<file path="config.mk">
export PLATFORM = asap7
export DESIGN_NAME = pwm_cfg_ctrl_flat
export DESIGN_NICKNAME = d
export VERILOG_FILES = /design/src/rtl/pwm_pkg.sv /design/src/rtl/pwm_cfg_ctrl_if.sv /design/src/rtl/pwm_cfg_ctrl_seq_div.sv /design/src/rtl/pwm_cfg_ctrl.sv /design/src/flat_wrapper.sv
export SDC_FILE = /design/constraint.sdc
export NUM_CORES = 2
export LEC_CHECK = 0
export BUFFER_PORTS_ARGS = -buffer_cell BUFx2_ASAP7_75t_R
export CAP_MARGIN = 20
export CORE_UTILIZATION = 51
export CORNER = BC
export CTS_CLUSTER_DIAMETER = 10
export DETAILED_ROUTE_END_ITERATION = 8
export PLACE_DENSITY = 0.68
export SLEW_MARGIN = 40
export SYNTH_ARGS = -nofsm -noshare
export SYNTH_HDL_FRONTEND = slang
export SYNTH_SLANG_ARGS = --single-unit
</file>
<file path="constraint.sdc">
# times in ps, capacitances in fF
create_clock -name clk -period 830 [get_ports clk]
set_clock_uncertainty 10 [all_clocks]
set_input_delay 41.5 -clock clk [delete_from_list [all_inputs] [get_ports clk]]
set_output_delay 41.5 -clock clk [all_outputs]
set_load 10 [all_outputs]
</file>
<file path="src/rtl/pwm_pkg.sv">
// -----------------------------------------------------------------------------
// pwm_pkg
// Shared definitions for the PWM configuration path:
//   - bus widths for frequency, duty and the count outputs
//   - sequencer state enum
//   - reset defaults (200 kHz, 50 %) from which the power-on counts derive
//   - one restoring-division step, used by seq_div
// -----------------------------------------------------------------------------
package pwm_pkg;

    localparam int FRQ_W  = 32;
    localparam int DUTY_W = 20;
    localparam int CNT_W  = 32;
    localparam int DIV_W  = 64;

    localparam int unsigned DEF_FRQ  = 200_000;
    localparam int unsigned DEF_DUTY = 50;
    localparam int unsigned PCT_FULL = 100;

    typedef enum logic [2:0] {
        IDLE,
        CHECK,
        DIV1,
        MUL,
        DIV2,
        ARM
    } state_e;

    typedef struct packed {
        logic [DIV_W-1:0] rem;
        logic [DIV_W-1:0] quo;
    } div_step_t;

    // One restoring step: shift the next dividend bit (MSB of quo) into the
    // partial remainder, subtract the divisor if it fits and shift the
    // resulting quotient bit into the LSB of quo.  The shifted remainder needs
    // one extra bit for the compare; after a successful subtract the result is
    // below the divisor, so the low DIV_W bits of the difference are exact.
    function automatic div_step_t div_step(
        input logic [DIV_W-1:0] rem,
        input logic [DIV_W-1:0] quo,
        input logic [DIV_W-1:0] dvs
    );
        div_step_t    res;
        logic [DIV_W:0] rem_sh;
        logic         ge;
        rem_sh  = {rem, quo[DIV_W-1]};
        ge      = (rem_sh >= {1'b0, dvs});
        res.rem = ge ? (rem_sh[DIV_W-1:0] - dvs) : rem_sh[DIV_W-1:0];
        res.quo = {quo[DIV_W-2:0], ge};
        return res;
    endfunction

endpackage

</file>
<file path="src/rtl/pwm_cfg_ctrl_if.sv">
// -----------------------------------------------------------------------------
// pwm_cfg_ctrl_if
// Request channel into the PWM configuration sequencer.
//   cfg_valid  master->slave  request valid
//   cfg_ready  slave->master  sequencer idle and able to take a request
//   cfg_frq    master->slave  requested frequency, Hz
//   cfg_duty   master->slave  requested duty, percent
//   cfg_err    slave->master  one-cycle pulse: request rejected by range check
// -----------------------------------------------------------------------------
interface pwm_cfg_ctrl_if;
    import pwm_pkg::*;

    logic              cfg_valid;
    logic              cfg_ready;
    logic [FRQ_W-1:0]  cfg_frq;
    logic [DUTY_W-1:0] cfg_duty;
    logic              cfg_err;

    modport master (
        output cfg_valid,
        output cfg_frq,
        output cfg_duty,
        input  cfg_ready,
        input  cfg_err
    );

    modport slave (
        input  cfg_valid,
        input  cfg_frq,
        input  cfg_duty,
        output cfg_ready,
        output cfg_err
    );

endinterface

</file>
<file path="src/rtl/pwm_cfg_ctrl_seq_div.sv">
// -----------------------------------------------------------------------------
// seq_div
// 64-bit unsigned restoring divider, one quotient bit per clock.
//   clk       system clock
//   rstn      asynchronous active-low reset
//   start     sample dividend/divisor and begin (first step done on this edge)
//   dividend  64-bit numerator
//   divisor   64-bit denominator; 0 yields an all-ones quotient
//   done      one-cycle pulse, quotient valid; start at cycle t -> done at t+64
//   quotient  low QW bits of the quotient (callers here never exceed 32 bits)
// -----------------------------------------------------------------------------
module seq_div
    import pwm_pkg::*;
#(
    parameter int QW = 32
)
(
    input  logic             clk,
    input  logic             rstn,
    input  logic             start,
    input  logic [DIV_W-1:0] dividend,
    input  logic [DIV_W-1:0] divisor,
    output logic             done,
    output logic [QW-1:0]    quotient
);

    logic [DIV_W-1:0] rem_reg;
    logic [DIV_W-1:0] quo_reg;
    logic [DIV_W-1:0] dvs_reg;
    logic [6:0]       cnt_reg;
    logic             run_reg;
    logic             done_reg;
    div_step_t        step;

    // The start edge already performs the first of the 64 steps on the fresh
    // operands, so 63 further edges finish the job and done lands at t+64.
    always_comb begin
        if (start) begin
            step = div_step({DIV_W{1'b0}}, dividend, divisor);
        end else begin
            step = div_step(rem_reg, quo_reg, dvs_reg);
        end
    end

    always_ff @(posedge clk or negedge rstn) begin
        if (!rstn) begin
            rem_reg  <= '0;
            quo_reg  <= '0;
            dvs_reg  <= '0;
            cnt_reg  <= '0;
            run_reg  <= 1'b0;
            done_reg <= 1'b0;
        end else begin
            done_reg <= 1'b0;
            if (start) begin
                rem_reg <= step.rem;
                quo_reg <= step.quo;
                dvs_reg <= divisor;
                cnt_reg <= 7'(DIV_W - 1);
                run_reg <= 1'b1;
            end else if (run_reg) begin
                rem_reg <= step.rem;
                quo_reg <= step.quo;
                cnt_reg <= cnt_reg - 7'd1;
                if (cnt_reg == 7'd1) begin
                    run_reg  <= 1'b0;
                    done_reg <= 1'b1;
                end
            end
        end
    end

    assign done     = done_reg;
    assign quotient = quo_reg[QW-1:0];

endmodule

</file>
<file path="src/rtl/pwm_cfg_ctrl.sv">
// -----------------------------------------------------------------------------
// pwm_cfg_ctrl
// Configuration sequencer for the PWM core.  Takes a frequency/duty request,
// range-checks it, derives period and high-time counts with a shared
// sequential divider and hands them to the PWM counter at a period boundary.
//   clk         system clock, rising edge
//   rstn        asynchronous active-low reset
//   cfg         request channel (valid/ready/frq/duty/err), slave side
//   period_end  one-cycle pulse from the PWM core on the last count of a period
//   period_cnt  clocks per PWM period
//   high_cnt    clocks of high time per period
//   upd         one-cycle pulse in the cycle new counts become visible
//   busy        a request is being processed or is armed
// -----------------------------------------------------------------------------
module pwm_cfg_ctrl
    import pwm_pkg::*;
#(
    parameter int unsigned CLK_HZ   = 100_000_000,
    parameter int unsigned FRQ_MIN  = 1,
    parameter int unsigned FRQ_MAX  = 1_000_000,
    parameter int unsigned DUTY_MAX = 100
)
(
    input  logic              clk,
    input  logic              rstn,
    pwm_cfg_ctrl_if.slave     cfg,
    input  logic              period_end,
    output logic [CNT_W-1:0]  period_cnt,
    output logic [CNT_W-1:0]  high_cnt,
    output logic              upd,
    output logic              busy
);

    localparam logic [CNT_W-1:0] RST_PERIOD = CNT_W'(CLK_HZ / DEF_FRQ);
    localparam logic [CNT_W-1:0] RST_HIGH   =
        CNT_W'(((CLK_HZ / DEF_FRQ) * DEF_DUTY) / PCT_FULL);

    state_e            state_reg;
    logic              ready_reg;
    logic              err_reg;
    logic              upd_reg;
    logic              busy_reg;
    logic [CNT_W-1:0]  period_reg;
    logic [CNT_W-1:0]  high_reg;

    logic [FRQ_W-1:0]  frq_reg;
    logic [DUTY_W-1:0] duty_reg;
    logic [CNT_W-1:0]  p_new_reg;
    logic [CNT_W-1:0]  h_new_reg;

    logic              div_start_reg;
    logic [DIV_W-1:0]  div_dvd_reg;
    logic [DIV_W-1:0]  div_dvs_reg;
    logic              div_done;
    logic [CNT_W-1:0]  div_quo;

    logic              req_bad;
    logic [DIV_W-1:0]  prod;

    // Range check works on the captured request, never on the live bus.
    assign req_bad = (frq_reg < FRQ_MIN) ||
                     (frq_reg > FRQ_MAX) ||
                     (32'(duty_reg) > DUTY_MAX);

    // Full-width product so the later /100 sees no truncation.
    assign prod = DIV_W'(p_new_reg) * DIV_W'(duty_reg);

    // Divider operands and start are registered; this adds one cycle per
    // division and keeps the range-check/multiply paths off the divider.
    seq_div #(
        .QW (CNT_W)
    ) u_div (
        .clk      (clk),
        .rstn     (rstn),
        .start    (div_start_reg),
        .dividend (div_dvd_reg),
        .divisor  (div_dvs_reg),
        .done     (div_done),
        .quotient (div_quo)
    );

    always_ff @(posedge clk or negedge rstn) begin
        if (!rstn) begin
            state_reg     <= IDLE;
            ready_reg     <= 1'b1;
            err_reg       <= 1'b0;
            upd_reg       <= 1'b0;
            busy_reg      <= 1'b0;
            period_reg    <= RST_PERIOD;
            high_reg      <= RST_HIGH;
            frq_reg       <= '0;
            duty_reg      <= '0;
            p_new_reg     <= '0;
            h_new_reg     <= '0;
            div_start_reg <= 1'b0;
            div_dvd_reg   <= '0;
            div_dvs_reg   <= '0;
        end else begin
            div_start_reg <= 1'b0;
            err_reg       <= 1'b0;
            upd_reg       <= 1'b0;

            case (state_reg)
                IDLE: begin
                    // Returning to IDLE drops ready for one cycle, so ready
                    // reappears the cycle after upd / cfg_err.
                    ready_reg <= 1'b1;
                    if (cfg.cfg_valid && ready_reg) begin
                        frq_reg   <= cfg.cfg_frq;
                        duty_reg  <= cfg.cfg_duty;
                        ready_reg <= 1'b0;
                        busy_reg  <= 1'b1;
                        state_reg <= CHECK;
                    end
                end

                CHECK: begin
                    if (req_bad) begin
                        err_reg   <= 1'b1;
                        busy_reg  <= 1'b0;
                        state_reg <= IDLE;
                    end else begin
                        div_dvd_reg   <= DIV_W'(CLK_HZ);
                        div_dvs_reg   <= DIV_W'(frq_reg);
                        div_start_reg <= 1'b1;
                        state_reg     <= DIV1;
                    end
                end

                DIV1: begin
                    if (div_done) begin
                        p_new_reg <= div_quo;
                        state_reg <= MUL;
                    end
                end

                MUL: begin
                    div_dvd_reg   <= prod;
                    div_dvs_reg   <= DIV_W'(PCT_FULL);
                    div_start_reg <= 1'b1;
                    state_reg     <= DIV2;
                end

                DIV2: begin
                    if (div_done) begin
                        h_new_reg <= div_quo;
                        state_reg <= ARM;
                    end
                end

                ARM: begin
                    // Swap both counts together on the boundary so the PWM
                    // core never sees a mixed old/new pair.
                    if (period_end) begin
                        period_reg <= p_new_reg;
                        high_reg   <= h_new_reg;
                        upd_reg    <= 1'b1;
                        busy_reg   <= 1'b0;
                        state_reg  <= IDLE;
                    end
                end

                default: begin
                    busy_reg  <= 1'b0;
                    state_reg <= IDLE;
                end
            endcase
        end
    end

    assign cfg.cfg_ready = ready_reg;
    assign cfg.cfg_err   = err_reg;
    assign period_cnt    = period_reg;
    assign high_cnt      = high_reg;
    assign upd           = upd_reg;
    assign busy          = busy_reg;

endmodule
</file>
<file path="src/flat_wrapper.sv">
// flat-port wrapper written by rule: the top's interface ports become plain ports
module pwm_cfg_ctrl_flat import pwm_pkg::*;
#(
    parameter int unsigned CLK_HZ   = 100_000_000,
    parameter int unsigned FRQ_MIN  = 1,
    parameter int unsigned FRQ_MAX  = 1_000_000,
    parameter int unsigned DUTY_MAX = 100
)
  (clk, rstn, period_end, period_cnt, high_cnt, upd, busy, cfg_cfg_valid, cfg_cfg_frq, cfg_cfg_duty, cfg_cfg_ready, cfg_cfg_err);
  pwm_cfg_ctrl_if cfg_i ();
  input  logic clk;
  input  logic rstn;
  input  logic period_end;
  output logic [CNT_W-1:0] period_cnt;
  output logic [CNT_W-1:0] high_cnt;
  output logic upd;
  output logic busy;
  input wire logic [$bits(cfg_i.cfg_valid)-1:0] cfg_cfg_valid;
  input wire logic [$bits(cfg_i.cfg_frq)-1:0] cfg_cfg_frq;
  input wire logic [$bits(cfg_i.cfg_duty)-1:0] cfg_cfg_duty;
  output wire logic [$bits(cfg_i.cfg_ready)-1:0] cfg_cfg_ready;
  output wire logic [$bits(cfg_i.cfg_err)-1:0] cfg_cfg_err;
  assign cfg_i.cfg_valid = cfg_cfg_valid;
  assign cfg_i.cfg_frq = cfg_cfg_frq;
  assign cfg_i.cfg_duty = cfg_cfg_duty;
  assign cfg_cfg_ready = cfg_i.cfg_ready;
  assign cfg_cfg_err = cfg_i.cfg_err;
  pwm_cfg_ctrl #(.CLK_HZ(CLK_HZ), .FRQ_MIN(FRQ_MIN), .FRQ_MAX(FRQ_MAX), .DUTY_MAX(DUTY_MAX)) u_core (.clk(clk), .rstn(rstn), .cfg(cfg_i), .period_end(period_end), .period_cnt(period_cnt), .high_cnt(high_cnt), .upd(upd), .busy(busy));
endmodule
</file>
<file path="asap7_excerpts/config.mk">
# From asap7/config.mk (excerpt)
# A value set with ?= is a default, which the design's own settings replace.
export DONT_USE_CELLS          = *x1p*_ASAP7* *xp*_ASAP7*
export DONT_USE_CELLS          += SDF* ICG*
export PLACE_DENSITY ?= 0.60
export MIN_ROUTING_LAYER       ?= M2
export MIN_CLK_ROUTING_LAYER   ?= M4
export MAX_ROUTING_LAYER       ?= M7
</file>
<file path="asap7_excerpts/tech.lef">
# From asap7/lef/asap7_tech_1x_201209.lef (excerpt)
LAYER M2
  TYPE ROUTING ;
  DIRECTION HORIZONTAL ;
  WIDTH 0.018 ;
  PITCH 0.045 0.036 ;
END M2
LAYER M3
  TYPE ROUTING ;
  DIRECTION VERTICAL ;
  PITCH 0.036 ;
  WIDTH 0.018 ;
END M3
LAYER M4
  TYPE ROUTING ;
  DIRECTION HORIZONTAL ;
  PITCH 0.048 ;
  WIDTH 0.024 ;
END M4
LAYER M5
  TYPE ROUTING ;
  DIRECTION VERTICAL ;
  PITCH 0.048 ;
  WIDTH 0.024 ;
END M5
LAYER M6
  TYPE ROUTING ;
  DIRECTION HORIZONTAL ;
  PITCH 0.064 ;
  WIDTH 0.032 ;
END M6
LAYER M7
  TYPE ROUTING ;
  DIRECTION VERTICAL ;
  PITCH 0.064 ;
  WIDTH 0.032 ;
  TYPE ROUTING ;
  DIRECTION VERTICAL ;
END M7
# From asap7/lef/asap7sc7p5t_28_R_1x_220121a.lef (excerpt)
SITE asap7sc7p5t
  CLASS CORE ;
  SIZE 0.054 BY 0.270 ;
END asap7sc7p5t
</file>
<file path="asap7_excerpts/setRC.tcl">
# From asap7/setRC.tcl (excerpt)
# kohm/um and fF/um, for estimates until the routed wires are extracted.
set_layer_rc -layer M2 -resistance 4.62311E-02 -capacitance 1.84542E-01
set_layer_rc -layer M3 -resistance 3.63251E-02 -capacitance 1.53955E-01
set_layer_rc -layer M4 -resistance 2.03083E-02 -capacitance 1.89434E-01
set_layer_rc -layer M5 -resistance 1.93005E-02 -capacitance 1.71593E-01
set_layer_rc -layer M6 -resistance 1.18619E-02 -capacitance 1.76146E-01
set_layer_rc -layer M7 -resistance 1.25311E-02 -capacitance 1.47030E-01
set_wire_rc -signal -resistance 3.23151E-02 -capacitance 1.73323E-01
set_wire_rc -clock -resistance 5.13971E-02 -capacitance 1.44549E-01
</file>
<file path="asap7_excerpts/cells.lib">
/* Excerpt of the cell library that the flow read, with its values unchanged. It holds, for a
   selection of cell families, the type with the most instances after synthesis. It also covers part
   of the worst setup path after layout. Delay tables are given for some arcs of that path. The
   other tables are samples, cut to their first index points. All files have the units and
   conditions of the first. Other cells, attributes and tables are omitted. */
/* asap7/lib/NLDM/asap7sc7p5t_INVBUF_RVT_FF_nldm_220122.lib.gz */
library (asap7sc7p5t_INVBUF_RVT_FF_nldm_211120) {
  delay_model : table_lookup;
  capacitive_load_unit (1,ff);
  leakage_power_unit : "1pW";
  time_unit : "1ps";
  voltage_unit : "1V";
  input_threshold_pct_fall : 50;
  input_threshold_pct_rise : 50;
  nom_temperature : 0;
  nom_voltage : 0.77;
  output_threshold_pct_fall : 50;
  output_threshold_pct_rise : 50;
  slew_lower_threshold_pct_fall : 10;
  slew_lower_threshold_pct_rise : 10;
  slew_upper_threshold_pct_fall : 90;
  slew_upper_threshold_pct_rise : 90;
  operating_conditions (PVT_0P77V_0C) {
    process : 1;
    temperature : 0;
    voltage : 0.77;
  }
  cell (INVx1_ASAP7_75t_R) {
    area : 0.04374;
    leakage_power () {
      value : 32.6162;
    }
    pin (Y) {
      direction : output;
      function : "!A";
      max_capacitance : 46.08;
    }
    pin (A) {
      direction : input;
      capacitance : 0.683716;
    }
  }
}
/* asap7/lib/NLDM/asap7sc7p5t_SIMPLE_RVT_FF_nldm_211120.lib.gz */
library (asap7sc7p5t_SIMPLE_RVT_FF_nldm_250407) {
  lu_table_template (delay_template_7x7) {
    variable_1 : input_net_transition;
    variable_2 : total_output_net_capacitance;
  }
  power_lut_template (power_template_7x7) {
    variable_1 : input_transition_time;
    variable_2 : total_output_net_capacitance;
  }
  cell (FAx1_ASAP7_75t_R) {
    area : 0.20412;
    cell_leakage_power : 145.43;
    leakage_power () {
      value : 145.43;
    }
    pin (CON) {
      direction : output;
      function : "(!A * !B) + (!A * !CI) + (!B * !CI)";
      max_capacitance : 46.08;
      internal_power () {
        related_pin : "CI";
        rise_power (power_template_7x7) {
          index_1 ("5, 10");
          index_2 ("0.72, 1.44, 2.88");
          values ( \
            "0.563796, 0.567679, 0.570539", \
            "0.555499, 0.561588, 0.566847" \
          );
        }
      }
    }
    pin (SN) {
      direction : output;
      function : "(A * B * !CI) + (A * !B * CI) + (!A * B * CI) + (!A * !B * !CI)";
      max_capacitance : 46.08;
      timing () {
        related_pin : "A";
        timing_sense : non_unate;
        timing_type : combinational;
        cell_fall (delay_template_7x7) {
          index_1 ("5, 10, 20, 40, 80, 160, 320");
          index_2 ("0.72, 1.44, 2.88, 5.76, 11.52, 23.04, 46.08");
          values ( \
            "26.9074, 35.9573, 53.8866, 89.5446, 160.719, 303.03, 587.386", \
            "28.2328, 37.3191, 55.275, 90.941, 162.141, 304.508, 589.011", \
            "30.541, 39.719, 57.7367, 93.4378, 164.741, 307.017, 591.633", \
            "34.4299, 43.9708, 62.355, 98.2969, 169.592, 311.942, 596.311", \
            "40.7412, 51.1259, 70.4789, 107.418, 179.176, 321.575, 606.08", \
            "49.6909, 61.5897, 83.4369, 123.359, 197.517, 340.925, 625.303", \
            "63.1944, 77.2056, 102.421, 147.541, 228.737, 377.575, 664.641" \
          );
        }
      }
    }
    pin (A) {
      direction : input;
      capacitance : 2.04328;
    }
    pin (B) {
      direction : input;
      capacitance : 2.24198;
    }
    pin (CI) {
      direction : input;
      capacitance : 1.65129;
    }
  }
  cell (NOR2x1_ASAP7_75t_R) {
    area : 0.08748;
    cell_leakage_power : 45.8729;
    leakage_power () {
      value : 45.8729;
    }
    pin (Y) {
      direction : output;
      function : "(!A * !B)";
      max_capacitance : 46.08;
    }
    pin (A) {
      direction : input;
      capacitance : 1.08944;
    }
    pin (B) {
      direction : input;
      capacitance : 1.10419;
    }
  }
}
/* asap7/lib/NLDM/asap7sc7p5t_SEQ_RVT_FF_nldm_220123.lib */
library (asap7sc7p5t_SEQ_RVT_FF_nldm_220123) {
  lu_table_template (delay_template_7x7) {
    variable_1 : input_net_transition;
    variable_2 : total_output_net_capacitance;
  }
  cell (DFFASRHQNx1_ASAP7_75t_R) {
    area : 0.37908;
    pin (QN) {
      direction : output;
      function : "IQN";
      max_capacitance : 46.08;
      timing () {
        related_pin : "CLK";
        timing_sense : non_unate;
        timing_type : rising_edge;
        cell_fall (delay_template_7x7) {
          index_1 ("5, 10, 20, 40, 80, 160, 320");
          index_2 ("0.72, 1.44, 2.88, 5.76, 11.52, 23.04, 46.08");
          values ( \
            "36.5224, 40.4407, 46.7566, 56.3899, 71.9257, 99.6584, 153.253", \
            "38.0546, 41.9779, 48.2945, 57.9249, 73.4601, 101.169, 154.744", \
            "40.8568, 44.7739, 51.0991, 60.73, 76.2625, 103.966, 157.508", \
            "45.0069, 48.9207, 55.2367, 64.8754, 80.4174, 108.155, 161.747", \
            "50.5199, 54.4289, 60.7485, 70.3828, 85.9414, 113.695, 167.257", \
            "57.7569, 61.6462, 67.9493, 77.5765, 93.1119, 120.851, 174.49", \
            "66.8251, 70.6945, 76.9778, 86.5942, 102.135, 129.85, 183.41" \
          );
        }
      }
    }
    pin (CLK) {
      direction : input;
      capacitance : 0.503152;
    }
    pin (D) {
      direction : input;
      capacitance : 0.623429;
    }
    pin (RESETN) {
      direction : input;
      capacitance : 0.802909;
    }
    pin (SETN) {
      direction : input;
      capacitance : 1.16446;
    }
    ff (IQN,IQNN) {
      clear : "!SETN";
      clocked_on : "CLK";
      next_state : "!D";
      preset : "!RESETN";
    }
  }
}
</file>
* Use of the excerpt's cells after synthesis *
instances and area
  cell                           number  total area (µm²)
  INVx1                          1,208   52.838
  NOR2x1                         739     64.648
  FAx1                           531     108.388
  DFFASRHQNx1                    441     167.174
  types not in the excerpt (45)  2,135   225.990
  total                          5,054   619.038

* Worst setup path after layout, arc by arc *
With extracted wires. A load is pins plus wire; the timer also models wire resistance, so a delay can differ from the table's value at that load.

launch
  path kind = register -> register
  launch clock arrival = 74.9 ps

arcs
  cell         arc        transitions   wire delay to the input (ps)  slew at the input (ps)  fanout  load (fF)  arc delay (ps)
  DFFASRHQNx1  CLK -> QN  rise -> fall  0.0                           12.0                    12      14.22      79.2
  BUFx3        A -> Y     fall -> fall  0.3                           84.8                    11      14.57      39.4
  NOR2x1       B -> Y     fall -> rise  3.1                           32.5                    1       2.10       16.3
  FAx1         A -> SN    rise -> fall  0.1                           21.6                    1       0.82       32.1
  INVx1        A -> Y     fall -> rise  0.1                           22.1                    1       2.29       14.6
  FAx1         B -> SN    rise -> fall  0.1                           19.1                    1       0.90       32.3
  INVx1        A -> Y     fall -> rise  0.1                           22.4                    1       2.27       14.7
  FAx1         B -> SN    rise -> fall  0.1                           19.0                    2       2.61       53.5
  XOR2x2       B -> Y     fall -> rise  0.1                           55.4                    1       1.20       34.8
  XNOR2x2      B -> Y     rise -> fall  0.1                           9.0                     1       1.78       26.1
  FAx1         CI -> SN   fall -> fall  0.1                           9.5                     1       1.43       36.3
  INVx1        A -> Y     fall -> rise  0.2                           32.5                    1       2.36       17.4
  FAx1         B -> SN    rise -> rise  0.2                           22.2                    4       3.81       66.1
  XNOR2x2      A -> Y     rise -> fall  0.4                           81.3                    2       1.98       36.9
  AO21x1       B -> Y     fall -> fall  0.2                           11.5                    1       0.73       16.4
  AO21x1       B -> Y     fall -> fall  0.1                           9.1                     2       2.28       20.1
  AO211x2      A1 -> Y    fall -> fall  0.4                           15.1                    2       1.93       19.4
  AO21x1       A1 -> Y    fall -> fall  0.2                           9.2                     3       3.49       22.4
  AND2x2       B -> Y     fall -> fall  1.2                           21.8                    2       1.93       19.9
  OR3x1        C -> Y     fall -> fall  0.1                           8.8                     2       1.55       23.2
  AO21x1       A1 -> Y    fall -> fall  0.2                           12.9                    2       2.26       20.7
  OA222x2      C2 -> Y    fall -> fall  0.5                           15.2                    2       2.23       26.8
  OA211x2      A2 -> Y    fall -> fall  0.2                           12.1                    1       1.13       23.6
  XOR2x2       B -> Y     fall -> fall  0.1                           10.2                    1       1.13       19.5
  OAI22x1      B1 -> Y    fall -> rise  0.0                           7.6                     1       0.66       9.5

end of the path
  data arrival time = 804.2 ps
  required time = 875.5 ps
  slack = 71.3 ps

==> key figures <==
Route
  – DR WL M4: about 1500 um
  – DR iter-0 viols: slightly above 1000
  – Pre-Repair DR Iteration Count: 4
  – DR WL M3: about 6300 um
  – ANT nets after route: 0
  – Vias/cell: about 6.9
  – Wirelength, routed: ~13000 um
  – DRC: 0
  – M2 wire length: 4850 um
  – WL per Instance: between 2 and 2.5 um
  – DR vias: 42000

Clocking
  – CTS Buffer Depth: 3
  – Root buf cell: BUFx8
  – Num Clock Sinks: between 400 and 500
  – Worst skew pair latency: 78 ps
  – Htree depth: 2
  – CTS tree: built
  – CTS Buf Count: 34
  – Clock-pin transition on the worst setup and hold timing paths: 12 ps
  – Post-CTS Setup Bufs: 0

Logic synthesis
  – Sequential-to-total area share from yosys stat: roughly 27%
  – Mapped Area: ~620 um^2
  – Synth top area cells: DFFASRHQNx1 27%, FAx1 18%, NOR2x1 10%
  – Synth warn: 1
  – #FFs+latches synth: 441
  – Post-Syn Instances: approximately 5100
  – Post-synthesis cell type count: 49
  – FFs w/ async S/R, synth: 100%
  – Yosys top cell area share: between 20% and 30%
  – Most used DFF post-synth: DFFASRHQNx1
  – Synth area leader: DFFASRHQNx1
  – Mean Syn Cell Area: roughly 0.12 um^2

Place
  – Gp weighted congestion: slightly below 0.6
  – Area post-placement: 648 um^2
  – PortBufs: approximately 120
  – Detailed Place HPWL: between 9000 and 10000 um

Pwr
  – Power density over cell area: 3480 nW/um^2
  – Max IR drop VDD: 2.12 mV
  – Leak Pwr: ~430 nW

Timing
  – Slew headroom: between 40% and 50%
  – Setup TNS: 0 ps
  – Worst slew pin tran: around 190 ps
  – Achievable Freq: ~1300 MHz
  – Final period util: between 90% and 100%
  – Final Hold Viols: 0
  – Final slew viol count: 0
  – RSZ-0062 raised after global routing: no
  – Final setup vio count: 0
  – Fin crit period: approximately 760 ps

Die
  – Initial cell density of the core: 51.5%
  – Chip Width: between 30 and 40 um
  – Die area: roughly 1400 um^2
  – Core Footprint: ~1200 um^2
  – # rows: about 130
  – Die height: roughly 37 um
  – Top Ports: 124

Layout
  – P&R area growth vs syn: 10.4%
  – Multi-input gate area: ~380 um^2
  – Commonest non-fill, non-tap cell in the layout: INVx1
  – FILL cells: around 6300
  – Design area: a little under 700 um^2
  – Share of cells above drive strength 1: 25.2%
  – Nets: between 6000 and 7000
  – Most frequent cells in the layout: 1205 x INVx1, 739 x NOR2x1, 531 x FAx1, 441 x DFFASRHQNx1, 441 x TIEHIx1
  – Number of diodes: 0
  – Reg area: ~170 um^2

Setup path
  – Critical Path Source Type: flip-flop
  – Crit Path Max Fanout: 12
  – Setup CP Type: reg2reg
  – CP arrival: 804 ps
  – Crit end category: flip-flop
  – Worst Path Buf+Inv: 4
  – Worst-path cell chain: BUFx3 > NOR2x1 > FAx1 > INVx1 > FAx1 > INVx1 > FAx1 > XOR2x2 > XNOR2x2 > FAx1 > INVx1 > FAx1 > XNOR2x2 > AO21x1 > AO21x1 > AO211x2 > AO21x1 > AND2x2 > OR3x1 > AO21x1 > OA222x2 > OA211x2 > XOR2x2 > OAI22x1
  – Top delay family on crit path: adder cells
  – Critical path's slowest cell: DFFASRHQNx1
  – Critical path's largest stage delay: 79 ps
  – Critical Path RT: 876 ps
  – CP most frequent cell: FAx1

GRT
  – First-pass GRT wire length: ~21000 um
  – Vias in the first global route: 39400
  – Global route total overflow: 0
  – Largest net degree at the start of global routing: between 100 and 150
  – Global Route Usage Sum: 11.6%

Flow run
  – MaxCap Viol Count: 0

Status
  – Status: complete, no violations

Worst hold path
  – Min-Delay Path Class: in2async
routing by layer:
layer	vias up	part of all wire [%]	GRT usage, %
M1	14900	-	-
M2	24300	38	29.9
M3	2600	49	23.2
M4	194	11	2.22
M5	4	2.1	1.61
M6	0	0	0
M7	-	0	0
what timing repair did:
| action | in CTS | in global routing |
|---|---|---|
| hold buffers | 214 | 0 |
| hold endpoints to repair | 105 | 0 |
| gates resized for setup | 0 | 0 |
power by group:
part / switching, mW / leakage, nW / total [mW] / internal (mW)
logic: 0.516 / 374 / 0.830 / 0.314
clock network: 0.391 / 15.1 / 0.831 / 0.440
registers: 0.107 / 45.9 / 0.721 / 0.614
cells by family (layout without fill, tap and decap cells):
family / count (synthesis) / in the layout / synth area share, %
adders and majority gates: 598 / 598 / 18.9
xor gates and xnor gates: 301 / 301 / 7.80
other: 1 / 441 / 0.00707
AOI/OAI and AO/OA: 717 / 717 / 12.6
DFF: 441 / 441 / 27.0
and+or+nand+nor: 1500 / 1500 / 21.7
buffers and inverters: 1496 / 1734 / 12.0
final cells by class:
type                       instances  share of cell area, %
timing repair buffer             463                   5.68
inverter                        1209                   7.75
multi-input combinational       3116                   55.3
clock inverter                    20                  0.904
clock buffer                      42                   1.73
tie                              441                   2.82
tap                              321                   1.37
sequential                       441                   24.5
cells in the mapped netlist (all sizes together), types with 67 or more instances:
| library cell | count |
|---|---|
| AND2 | 118 |
| AND3 | 74 |
| AO21 | 207 |
| BUF | 287 |
| DFFASRHQN | 441 |
| FA | 531 |
| INV | 1209 |
| MAJ | 67 |
| NAND2 | 287 |
| NOR2 | 739 |
| OA21 | 227 |
| OA211 | 90 |
| OR2 | 82 |
| OR3 | 100 |
| XNOR2 | 199 |
| XOR2 | 102 |
per-stage QoR:
stage | setup WS, ps | total power [mW] | hold slack (ps) | std cells | utilization (%)
after global placement | 87.4 | 1.48 | 28.5 | 5766 | 53.8
after global routing | 44.2 | 2.45 | 6.15 | 6053 | 56.9
after detailed placement | 77.3 | 1.48 | 28.8 | 5768 | 53.9
final | 71.3 | 2.38 | 8.37 | 6053 | 56.9
after CTS | 71.1 | 2.38 | 2.40 | 6044 | 56.7
after floorplan | 102 | 1.37 | 5.71 | 5494 | -
worst reg2reg max path, stage delays in order, from the launching register on:
cell	delay (ps)
DFFASRHQNx1	79
BUFx3	40
NOR2x1	19
FAx1	32
INVx1	15
FAx1	32
INVx1	15
FAx1	54
XOR2x2	35
XNOR2x2	26
FAx1	36
INVx1	18
FAx1	66
XNOR2x2	37
AO21x1	17
AO21x1	20
AO211x2	20
AO21x1	23
AND2x2	21
OR3x1	23
AO21x1	21
OA222x2	27
OA211x2	24
XOR2x2	20
OAI22x1	10
path summary, 6_finish.rpt:
path / start / end / slack (ps) / cells past startpoint
max in group asynchronous: rstn / u_core.period_cnt[8]$_DFFE_PN1P_ / 677 / 6
worst min register to register: u_core.div_dvs_reg[28]$_DFFE_PN0P_ / u_core.u_div.dvs_reg[28]$_DFFE_PN0P_ / 25 / 1
worst max register to register: u_core.p_new_reg[6]$_DFFE_PN0P_ / u_core.div_dvd_reg[39]$_DFFE_PN0P_ / 71 / 24
worst max-delay path: u_core.p_new_reg[6]$_DFFE_PN0P_ / u_core.div_dvd_reg[39]$_DFFE_PN0P_ / 71 / 24
worst min-delay path: rstn / u_core.high_cnt[28]$_DFFE_PN0P_ / 8 / 5
min in group clk: cfg_cfg_duty[15] / u_core.duty_reg[15]$_DFFE_PN0P_ / 13 / 6
No activity file was read; power rests on OpenSTA's default activity.
